### src/rtl/rr_reg_mux_pkg.sv
// rr_reg_mux_pkg: shared mode encodings and select-width derivation
package rr_reg_mux_pkg;
  localparam logic MODE_DIRECT = 1'b0;
  localparam logic MODE_RR = 1'b1;
  function automatic int sel_w(input int n);
    return n > 1 ? $clog2(n) : 1;
  endfunction
endpackage

### src/rtl/rr_reg_mux_if.sv
// rr_reg_mux_if: producer/consumer handshake bundle for rr_reg_mux
interface rr_reg_mux_if #(parameter int WIDTH = 16, parameter int NUM_IN = 4);
  import rr_reg_mux_pkg::*;
  localparam int SEL_W = sel_w(NUM_IN);
  logic [NUM_IN*WIDTH-1:0] in_data;
  logic [NUM_IN-1:0] in_valid;
  logic [NUM_IN-1:0] in_ready;
  logic mode;
  logic [SEL_W-1:0] control;
  logic [WIDTH-1:0] out;
  logic out_valid;
  logic [SEL_W-1:0] out_chan;
  logic out_ready;
  modport master (output in_data, in_valid, mode, control, out_ready,
                  input in_ready, out, out_valid, out_chan);
  modport slave (input in_data, in_valid, mode, control, out_ready,
                 output in_ready, out, out_valid, out_chan);
endinterface

### src/rtl/rr_reg_mux_arbiter.sv
// rr_reg_mux_arbiter: combinational round-robin pick starting at ptr
module rr_reg_mux_arbiter
  import rr_reg_mux_pkg::*;
#(
  parameter int NUM_IN = 4,
  localparam int SEL_W = sel_w(NUM_IN)
) (
  input  logic [NUM_IN-1:0] req,
  input  logic [SEL_W-1:0]  ptr,
  output logic [NUM_IN-1:0] gnt,
  output logic [SEL_W-1:0]  idx
);
  function automatic logic [SEL_W-1:0] wrap(input logic [SEL_W-1:0] p, input int i);
    int c = int'(p) + i;
    return SEL_W'(c >= NUM_IN ? c - NUM_IN : c);
  endfunction
  // scan from the far end so the channel nearest ptr is written last and wins
  always_comb begin
    gnt = '0;
    idx = '0;
    for (int i = NUM_IN - 1; i >= 0; i--)
      if (req[wrap(ptr, i)]) begin
        gnt = NUM_IN'(1) << wrap(ptr, i);
        idx = wrap(ptr, i);
      end
  end
endmodule

### src/rtl/rr_reg_mux.sv
// rr_reg_mux: registered N:1 mux with valid/ready, backpressure and round-robin mode
module rr_reg_mux
  import rr_reg_mux_pkg::*;
#(
  parameter int WIDTH = 16,
  parameter int NUM_IN = 4,
  localparam int SEL_W = sel_w(NUM_IN)
) (
  input logic clock,
  input logic reset,
  rr_reg_mux_if.slave bus
);
  logic [SEL_W-1:0] ptr, rr_idx, gidx;
  logic [NUM_IN-1:0] rr_gnt, d_gnt, gnt;
  logic load, gnt_ok;
  rr_reg_mux_arbiter #(.NUM_IN(NUM_IN)) u_arb (
    .req(bus.in_valid), .ptr(ptr), .gnt(rr_gnt), .idx(rr_idx)
  );
  // out-of-range control shifts the bit away, so it can never grant
  assign d_gnt = bus.in_valid & (NUM_IN'(1) << bus.control);
  assign gnt = bus.mode == MODE_RR ? rr_gnt : d_gnt;
  assign gidx = bus.mode == MODE_RR ? rr_idx : bus.control;
  assign gnt_ok = |gnt;
  assign load = !bus.out_valid | bus.out_ready;
  assign bus.in_ready = (load & !reset) ? gnt : '0;
  always_ff @(posedge clock) begin
    if (reset) begin
      bus.out <= '0;
      bus.out_valid <= 1'b0;
      bus.out_chan <= '0;
      ptr <= '0;
    end else if (load) begin
      bus.out_valid <= gnt_ok;
      if (gnt_ok) begin
        bus.out <= bus.in_data[int'(gidx)*WIDTH +: WIDTH];
        bus.out_chan <= gidx;
        if (bus.mode == MODE_RR) ptr <= rr_idx == SEL_W'(NUM_IN - 1) ? '0 : rr_idx + 1'b1;
      end
    end
  end
endmodule

### src/flat_wrapper.sv
// flat-port wrapper written by rule: the top's interface ports become plain ports
module rr_reg_mux_flat import rr_reg_mux_pkg::*;
#(
  parameter int WIDTH = 16,
  parameter int NUM_IN = 4,
  localparam int SEL_W = sel_w(NUM_IN)
)
  (clock, reset, bus_in_data, bus_in_valid, bus_mode, bus_control, bus_out_ready, bus_in_ready, bus_out, bus_out_valid, bus_out_chan);
  rr_reg_mux_if #(.WIDTH(WIDTH), .NUM_IN(NUM_IN)) bus_i ();
  input logic clock;
  input logic reset;
  input wire logic [$bits(bus_i.in_data)-1:0] bus_in_data;
  input wire logic [$bits(bus_i.in_valid)-1:0] bus_in_valid;
  input wire logic [$bits(bus_i.mode)-1:0] bus_mode;
  input wire logic [$bits(bus_i.control)-1:0] bus_control;
  input wire logic [$bits(bus_i.out_ready)-1:0] bus_out_ready;
  output wire logic [$bits(bus_i.in_ready)-1:0] bus_in_ready;
  output wire logic [$bits(bus_i.out)-1:0] bus_out;
  output wire logic [$bits(bus_i.out_valid)-1:0] bus_out_valid;
  output wire logic [$bits(bus_i.out_chan)-1:0] bus_out_chan;
  assign bus_i.in_data = bus_in_data;
  assign bus_i.in_valid = bus_in_valid;
  assign bus_i.mode = bus_mode;
  assign bus_i.control = bus_control;
  assign bus_i.out_ready = bus_out_ready;
  assign bus_in_ready = bus_i.in_ready;
  assign bus_out = bus_i.out;
  assign bus_out_valid = bus_i.out_valid;
  assign bus_out_chan = bus_i.out_chan;
  rr_reg_mux #(.WIDTH(WIDTH), .NUM_IN(NUM_IN)) u_core (.clock(clock), .reset(reset), .bus(bus_i));
endmodule
### config.mk
export PLATFORM = ihp-sg13g2
export DESIGN_NAME = rr_reg_mux_flat
export DESIGN_NICKNAME = d
export VERILOG_FILES = /design/src/rtl/rr_reg_mux_pkg.sv /design/src/rtl/rr_reg_mux_if.sv /design/src/rtl/rr_reg_mux_arbiter.sv /design/src/rtl/rr_reg_mux.sv /design/src/flat_wrapper.sv
export SDC_FILE = /design/constraint.sdc
export NUM_CORES = 1
export LEC_CHECK = 0
export BUFFER_PORTS_ARGS = -buffer_cell sg13g2_buf_2
export CAP_MARGIN = 20
export CORE_MARGIN = 20
export CORE_UTILIZATION = 43
export DETAILED_ROUTE_END_ITERATION = 10
export HOLD_SLACK_MARGIN = 0.02
export PLACE_DENSITY = 0.78
export SLEW_MARGIN = 20
export SYNTH_ARGS = -nofsm -noshare
export SYNTH_HDL_FRONTEND = slang
export SYNTH_SLANG_ARGS = --single-unit
### constraint.sdc
create_clock -name clock -period 1.25 [get_ports clock]
set_input_delay 0.1875 -clock clock [delete_from_list [all_inputs] [get_ports clock]]
set_output_delay 0.1875 -clock clock [all_outputs]
set_load 0.02 [all_outputs]
==> results of run 1 <==
==> cells in the final DEF, fill, tap and decap left out, types with 2 or more instances in the layout <==
cell type and n:
a21o_1 4, a21oi_1 6, a21oi_2 2, a221oi_1 8, and2_1 5, buf_1 35
buf_2 104, buf_4 7, buf_8 9, dfrbpq_1 19, dfrbpq_2 2, inv_1 22
mux4_1 16, nand2_1 5, nand2_2 2, nand2b_1 3, nand3_1 18, nor2_1 3
nor2_2 2, nor2b_1 9, nor3_2 3, o21ai_1 21, or2_1 4, tiehi 21
==> logic make-up after synthesis <==
kind of cell,share of synthesized area [%]
buffers and inverters,11.0
and+or+nand+nor,17.8
DFF,34.6
muxes,21.1
AOI/OAI and AO/OA,15.3
other,0.244
==> metal layers <==
| metal | vias up | global-route usage, % |
|---|---|---|
| Metal3 | 65 | 12.0 |
| Metal1 | 974 | - |
| Metal2 | 849 | 20.8 |
| Metal5 | - | 0 |
| Metal4 | 2 | 0 |
==> sequential cells by signal, summed over array words and instances, names as in the netlist <==
| name | count |
|---|---|
| u_core.bus.out | 16 |
| u_core.bus.out_chan | 2 |
| u_core.ptr | 2 |
| u_core.bus.out_valid | 1 |
==> final cells by class <==
class                      count  area share (%)
clock inverter                 3           0.361
tie                           21            3.37
inverter                      20            2.44
clock buffer                   5            1.60
sequential                    21            22.8
timing repair buffer         151            32.8
multi-input combinational    119            36.7
==> worst register-to-register path, delay by kind of cell, from the launching register on <==
| family | cells | stage delay (ns) |
|---|---|---|
| flip-flops | 1 | 0.20 |
| AND/OR/NAND/NOR | 2 | 0.17 |
| buffers and inverters | 4 | 0.36 |
| AO/OA/AOI/OAI | 4 | 0.49 |
==> through the flow <==
stage	setup slack (ns)	util [%]	power [mW]
after global routing	-0.214	69.1	2.30
after global placement	-0.141	64.3	1.79
after floorplan	-0.0598	-	1.52
after detailed placement	-0.224	64.3	1.80
final	-0.123	69.1	2.20
after CTS	-0.0898	67.6	2.16
==> how the worst max path moves through the flow <==
stage,end,slack (ns),cells after the start
global placement,u_core.bus.out[9],-0.14,10
global route,u_core.ptr[0],-0.21,10
finish,bus_in_ready[1],-0.12,8
detailed placement,u_core.bus.out[8],-0.22,10
CTS,u_core.ptr[1],-0.09,9
floorplan,u_core.bus.out[6],-0.06,9
==> report_power, final <==
part | switching [mW] | internal, mW
clock network | 0.159 | 0.155
registers | 0.0359 | 1.04
logic | 0.369 | 0.446
total | 0.564 | 1.64
==> repair_timing <==
item	4_1_cts	5_1_grt
setup endpoints to repair	24	25
hold endpoints to repair	0	0
setup buffers	9	4
pin swaps	15	14
gates resized for setup	13	13
==> flow_summary.ini, run 1 <==
[min_path]
hp-class = input pin to flip-flop
whs_path_depth = 2
holdPathEnd = u_core.bus.out_valid
min_from = reset

[final_layout]
multi_input_area_um2 = 1660
fin_cells = 340
fin_nets = 413
fill_cells = 330
design_area_um2 = 4530
area_growth_pct = 52.2
insertedDiodeCount = 0
drive_above_1_share_pct = 39.7
register_area_um2 = 1030

[placement]
post-place-cells = 321
port_buffers = 96
gp_congestion = 0.628
place_hpwl_um = 7260
placement.cell_area_um2 = 4220

[sta]
tns_ns = -1.77
fanout_violations = 0
min_period_ns = 1.37
whs_ns = 0.198
tightest_slew_ns = 0.280
finalCritPeriodShare_pct = 110
report.final.slew_viol_count = 0
final-setup-viol-count = 23
rsz0062_at_grt = true
finClkSkew_ns = 0.00496
max-slew-margin-rel_pct = 88.8
max_freq_mhz = 728
fin_ws_ns = -0.123
hold_viol = 0

[status]
outcome = complete, but fails checks
violations = negative setup slack

[clock_network]
clock-sinks = 21
cts_hold_buf = 0
cts_tree = built
numCtsBuffers = 5
clock_latency_ns = 0.19
cts_root_buf = buf_4
cts_buffer_depth = 2
clkSlewWorstSetupHoldPaths_ns = 0.05
htree_levels = 2

[floorplanning]
fp.dieH_um = 123
dieArea_um2 = 15200
die_w_um = 123
ios = 97
initial_core_util_pct = 45.4
rows = 21
core_um2 = 6550
tapCellCount = 0

[routing]
ant_nets = 0
dr.pass1.iters = 4
drt_iter0_markers = 106
wl_metal2_um = 4750
wl_per_cell_um = 26.2
routed.top_layer = Metal5
route.metal4.wl_um = 254
vias_per_cell = 5.56
metal3_length_um = 3890
drc_errors = 0
wirelength_um = 8900
via_count = 1890

[power]
power_density_nw_per_um2 = 487
p_leak_nw = 159
ir_worst_vdd_mv = 3.61

[setup_path]
critPathCaptureType = primary output
rr_endpoint = u_core.ptr[0]
path_class = flip-flop to primary output
max_stage_delay_ns = 0.20
worstPathArrival_ns = 1.19
cp-startpoint = u_core.ptr[1]
cp_common_cell = buf_2
path_max_fanout = 8
timing.rr.start = u_core.ptr[1]
cp.required_ns = 1.06
r2r_slack_ns = -0.11
cp_num_buf_inv = 4
r2r_cells = 10
slowest_stage = dfrbpq_2
worstPathCellList = buf_8, a21o_1, a221oi_1, a21oi_1, buf_1, buf_2, nor2b_2, buf_2
cpLargestDelayFamily = compound AO/OA/AOI/OAI gates
start_kind = flip-flop

[synth]
syn_inst = 173
yosys.cell_types.count = 28
netlist_area_um2 = 2980
yosysWarnings = 1
ys_ff_latch = 21
synth-seq-area-share_pct = 34.6
yosys-top-cells-area = dfrbpq_1 35%, mux4_1 20%, o21ai_1 6.4%
syn_area_per_cell_um2 = 17.2
synth_top_area_share_pct = 34.6
synth_ff_type = dfrbpq_1
synth_area_leader_cell = dfrbpq_1
synth_commonest_cells = 21 x dfrbpq_1, 21 x o21ai_1, 20 x inv_1

[grt]
antenna_found_initial = 0
grt_use_total_pct = 7.92
grt_pass1_wl_um = 13400
grt_max_degree = 9
overflow = 0
first_global_vias = 1969

[job]
cap_violations = 0
Note: power is estimated with default switching activity, not from simulation.
==> inputs of run 2 (changes only) <==
- CORE_MARGIN: 20 -> default
==> run 2 against run 1 <==
The run still ends with negative setup slack unresolved. Sequential share of layout area is 0.27 points higher. Critical path type is now flip-flop to flip-flop. First-iteration DRC count is 26% lower. Largest power group unchanged. Final cell count is 0.29% lower. Die area is 8.0% lower. Non-clock buffer count is 1 lower. Setup slack better by 0.0057 ns. Via count is 3.9% lower. Cell area is 1.4% lower. Fmax is 0.42% higher. Flip-flop and latch count stayed put.
==> flow_summary.ini, run 2 (synthesis results as in run 1) <==
[status]
outcome = complete, but fails checks
violations = negative setup slack

[setup_path]
rr_endpoint = u_core.bus.out[12]
path_class = flip-flop to flip-flop
worstPathCellList = buf_8, nand2b_1, a21oi_2, a221oi_1, nand4_1, a21o_2, buf_8, o21ai_1
path_depth = 8
critPathCaptureType = flip-flop
crit_end = u_core.bus.out[12]
cp_num_buf_inv = 2
max_stage_delay_ns = 0.21
path_max_fanout = 8
timing.rr.start = u_core.ptr[1]
cpLargestDelayFamily = compound AO/OA/AOI/OAI gates
cp-startpoint = u_core.ptr[1]
slowest_stage = dfrbpq_2
cp_common_cell = buf_8
r2r_cells = 8
cp.required_ns = 1.31
r2r_slack_ns = -0.12
start_kind = flip-flop
worstPathArrival_ns = 1.42

[clock_network]
cts_tree = built
clock-sinks = 21
htree_levels = 2
cts_root_buf = buf_4
cts_buffer_depth = 2
clkSlewWorstSetupHoldPaths_ns = 0.04
numCtsBuffers = 5
clock_latency_ns = 0.19

[placement]
place_hpwl_um = 7220
port_buffers = 96
pre_cts_ws_ns = -0.179
gp_congestion = 0.516

[final_layout]
area_growth_pct = 50.1
fill_cells = 332
insertedDiodeCount = 0
final_common_cell = buf_2
biggestRegsByFlops = u_core.bus.out (16), u_core.bus.out_chan (2), u_core.ptr (2)
drive_above_1_share_pct = 38.3
layout_common_cells = 106 x buf_2, 33 x buf_1, 22 x inv_1
fin_nets = 412
largest_reg_flops = 16
regMostFlops = u_core.bus.out

[min_path]
hp-class = input pin to flip-flop

[sta]
max_freq_mhz = 731
hold_viol = 0
fanout_violations = 0
finClkSkew_ns = 0.00260
report.final.slew_viol_count = 0
whs_ns = 0.191
final-setup-viol-count = 25
tns_ns = -1.70
rsz0062_at_grt = true
fin_ws_ns = -0.117
max-slew-margin-rel_pct = 89.9
finalCritPeriodShare_pct = 109
tightest_slew_ns = 0.254
min_period_ns = 1.37

[routing]
drc_errors = 0
ant_nets = 0
dr.pass1.iters = 4
via_count = 1817
wirelength_um = 8490
vias_per_cell = 5.36
wl_per_cell_um = 25.1
drt_iter0_markers = 78

[power]
power_density_nw_per_um2 = 483
seqPwrFrac_pct = 49.6
p_leak_nw = 162
power.total_mw = 2.16
swShare_pct = 25.4
p_clk_share_pct = 14.4
power_frac_comb_pct = 36.0
p_int_mw = 1.61
ir_worst_vdd_mv = 5.00
p_switching_mw = 0.548

[floorplanning]
rows = 21
fp.dieH_um = 118
dieArea_um2 = 14000
core_um2 = 6550
initial_core_util_pct = 45.4
ios = 97
die_w_um = 118
tapCellCount = 0

[grt]
grt_max_degree = 9
overflow = 0
first_global_vias = 1942
antenna_found_initial = 0
grt_pass1_wl_um = 13300
grt_use_total_pct = 8.41

[job]
cap_violations = 0
[run 2: cell types whose count changed in the layout (fill, tap and decap cells not counted), sizes merged]
cell	delta
buf	-1
[run 2: routing by layer]
layer / global-route usage (%) / up-vias / wire [um]
Metal5: 0 / - / 0
Metal2: 21.4 / 797 / 4550
Metal1: - / 972 / -
Metal4: 0.204 / 0 / 291
Metal3: 13.1 / 48 / 3650
[run 2: power by group through the flow]
stage	clock (mW)	sequential (mW)	combinational (mW)
after floorplan	0	1.13	0.395
after global placement	0	1.08	0.711
after detailed placement	0	1.08	0.725
after CTS	0.318	1.07	0.769
after global routing	0.343	1.08	0.840
final	0.311	1.07	0.777
[run 2: worst reg2reg max path: cells and delay by family (launching register included)]
kind / cells / stage delay, ns
buffers and inverters: 2 / 0.19
AND/OR/NAND/NOR: 2 / 0.26
AO/OA/AOI/OAI: 4 / 0.57
flip-flops: 1 / 0.21
[run 2: final cells by class]
class	instances	area [um^2]	area share, %
multi-input combinational	119	1630	36.6
clock buffer	5	72.6	1.62
timing repair buffer	150	1450	32.5
sequential	21	1030	23.1
inverter	20	111	2.48
tie	21	152	3.41
clock inverter	3	16.3	0.366
[run 2: timing repair]
item | 4_1_cts | 5_1_grt
setup endpoints to repair | 25 | 25
cloned | 0 | 0
setup buffers | 17 | 1
resized for setup | 12 | 5
hold buffers | 0 | 0
pin swaps | 12 | 7
[run 2: per-stage QoR]
step / instance area, um^2 / util [%] / instances
detailed placement: 4230 / 64.6 / 323
global route: 4470 / 68.2 / 339
global placement: 4230 / 64.6 / 323
finish: 4470 / 68.2 / 339
floorplan: 3120 / - / 193
CTS: 4450 / 67.9 / 338
[run 2: worst min-delay path by stage]
stage	from	endpoint	slack, ns	cells past startpoint
floorplan	reset	u_core.bus.out_chan[1]	0.24	1
global placement	u_core.bus.out_chan[0]	u_core.bus.out_chan[0]	0.28	2
detailed placement	u_core.bus.out[6]	u_core.bus.out[6]	0.29	2
CTS	reset	u_core.bus.out_chan[1]	0.19	2
global route	reset	u_core.bus.out_chan[1]	0.20	2
finish	reset	u_core.bus.out_chan[1]	0.19	2
==> inputs of run 3 (changes only) <==
- CORE_ASPECT_RATIO: default -> 0.75
==> run 3 against run 2 <==
The run still ends with negative setup slack unresolved. Critical path type unchanged. Setup slack better by 0.024 ns. Via count is the same. Utilization shrank 0.13 points. Register-to-register slack better by 0.02 ns. Final cell count shrank 1.2%. Die area increased by 0.43%. Total power hardly changed. Critical path depth is 1 lower. Sequential share of layout area rose by 0.24 points. Non-clock buffer count fell by 4. Highest routed layer unchanged.
==> flow_summary.ini, run 3 (synthesis results as in run 1) <==
[status]
outcome = complete, but fails checks
violations = negative setup slack

[floorplanning]
dieArea_um2 = 14000
fp.dieH_um = 107
die_w_um = 131
initial_core_util_pct = 45.8
core_um2 = 6500
ios = 97
rows = 18
tapCellCount = 0

[power]
p_switching_mw = 0.549
power_density_nw_per_um2 = 488
p_int_mw = 1.61
p_leak_nw = 161
seqPwrFrac_pct = 49.8
power_frac_comb_pct = 35.6
ir_worst_vdd_mv = 3.39
swShare_pct = 25.4
power.total_mw = 2.16
p_clk_share_pct = 14.6

[placement]
port_buffers = 96
placement.cell_area_um2 = 4180
gp_congestion = 0.584
place_hpwl_um = 7240

[grt]
first_global_vias = 1941
grt_pass1_wl_um = 12900
overflow = 0
antenna_found_initial = 0
grt_use_total_pct = 8.29
grt_max_degree = 9

[clock_network]
cts_tree = built
numCtsBuffers = 5
cts_buffer_depth = 2
htree_levels = 2
clock-sinks = 21
cts_hold_buf = 0
cts_root_buf = buf_4
clock_latency_ns = 0.19
clkSlewWorstSetupHoldPaths_ns = 0.05

[final_layout]
fin_nets = 408
post-route-util_pct = 68.0
largest_reg_flops = 16
layout_common_cells = 107 x buf_2, 27 x buf_1, 23 x inv_1
drive_above_1_share_pct = 38.8
regMostFlops = u_core.bus.out
area_growth_pct = 48.6
design_area_um2 = 4420
insertedDiodeCount = 0
final_common_cell = buf_2
biggestRegsByFlops = u_core.bus.out (16), u_core.bus.out_chan (2), u_core.ptr (2)

[setup_path]
cp_num_buf_inv = 1
max_stage_delay_ns = 0.23
slowest_stage = mux4_1
critPathCaptureType = flip-flop
start_kind = flip-flop
worstPathCellList = mux2_1, a221oi_1, a21o_2, buf_8, mux4_1, nand3_1, o21ai_1
worstPathArrival_ns = 1.42
cp.required_ns = 1.32
cpLargestDelayFamily = compound AO/OA/AOI/OAI gates
path_max_fanout = 7
path_class = flip-flop to flip-flop

[routing]
drt_iter0_markers = 115
dr.pass1.iters = 4
drc_errors = 0
vias_per_cell = 5.42
wirelength_um = 8610
ant_nets = 0
via_count = 1817
wl_per_cell_um = 25.7

[sta]
whs_ns = 0.182
report.final.slew_viol_count = 0
max-slew-margin-rel_pct = 90.7
min_period_ns = 1.34
rsz0062_at_grt = true
fin_ws_ns = -0.0934
final-setup-viol-count = 24
max_freq_mhz = 744
hold_viol = 0
finalCritPeriodShare_pct = 107
fanout_violations = 0
tns_ns = -1.50
tightest_slew_ns = 0.234
finClkSkew_ns = 0.00513

[min_path]
hp-class = input pin to flip-flop

[job]
cap_violations = 0
==> run 3: what timing repair did <==
action,in CTS,in global routing
resized for setup,8,9
pin swaps,8,16
setup buffers,2,6
hold endpoints to repair,0,0
endpoints found under the setup margin,24,25
==> run 3: path summary, 6_finish.rpt <==
check                                   startpoint                      to  slack [ns]  cells past startpoint
worst min-delay path                         reset  u_core.bus.out_chan[1]        0.18                      2
worst max-delay path                 u_core.ptr[1]       u_core.bus.out[0]       -0.09                      7
worst max register to register       u_core.ptr[1]       u_core.bus.out[0]       -0.09                      7
worst min register to register  u_core.bus.out[15]      u_core.bus.out[15]        0.30                      2
==> run 3: layer usage <==
layer	up-vias	track usage [%]	routed length (um)	part of all wire, %
Metal1	964	-	-	-
Metal2	823	21.1	4690	54
Metal3	30	13.3	3810	44
Metal4	0	0	110	1.3
Metal5	-	0	0	0
==> run 3: cell type report <==
type / count / area, um^2
Tie cell: 21 / 152
Timing Repair Buffer: 146 / 1410
Inverter: 20 / 109
Fill cell: 333 / 2080
Sequential cell: 21 / 1030
Clock buffer: 5 / 72.6
Clock inverter: 3 / 16.3
Multi-Input combinational cell: 119 / 1630
==> run 3: through the flow <==
stage	cells	setup WS (ns)
floorplan	193	-0.0598
global placement	320	-0.109
detailed placement	320	-0.160
CTS	330	-0.0820
global route	335	-0.194
finish	335	-0.0934
==> run 3: power groups by stage <==
stage | logic (mW) | registers (mW) | clock network (mW)
3_3_place_gp | 0.694 | 1.08 | 0
4_1_cts | 0.733 | 1.07 | 0.319
5_1_grt | 0.831 | 1.08 | 0.348
3_5_place_dp | 0.703 | 1.08 | 0
6_report | 0.768 | 1.07 | 0.316
2_1_floorplan | 0.395 | 1.13 | 0
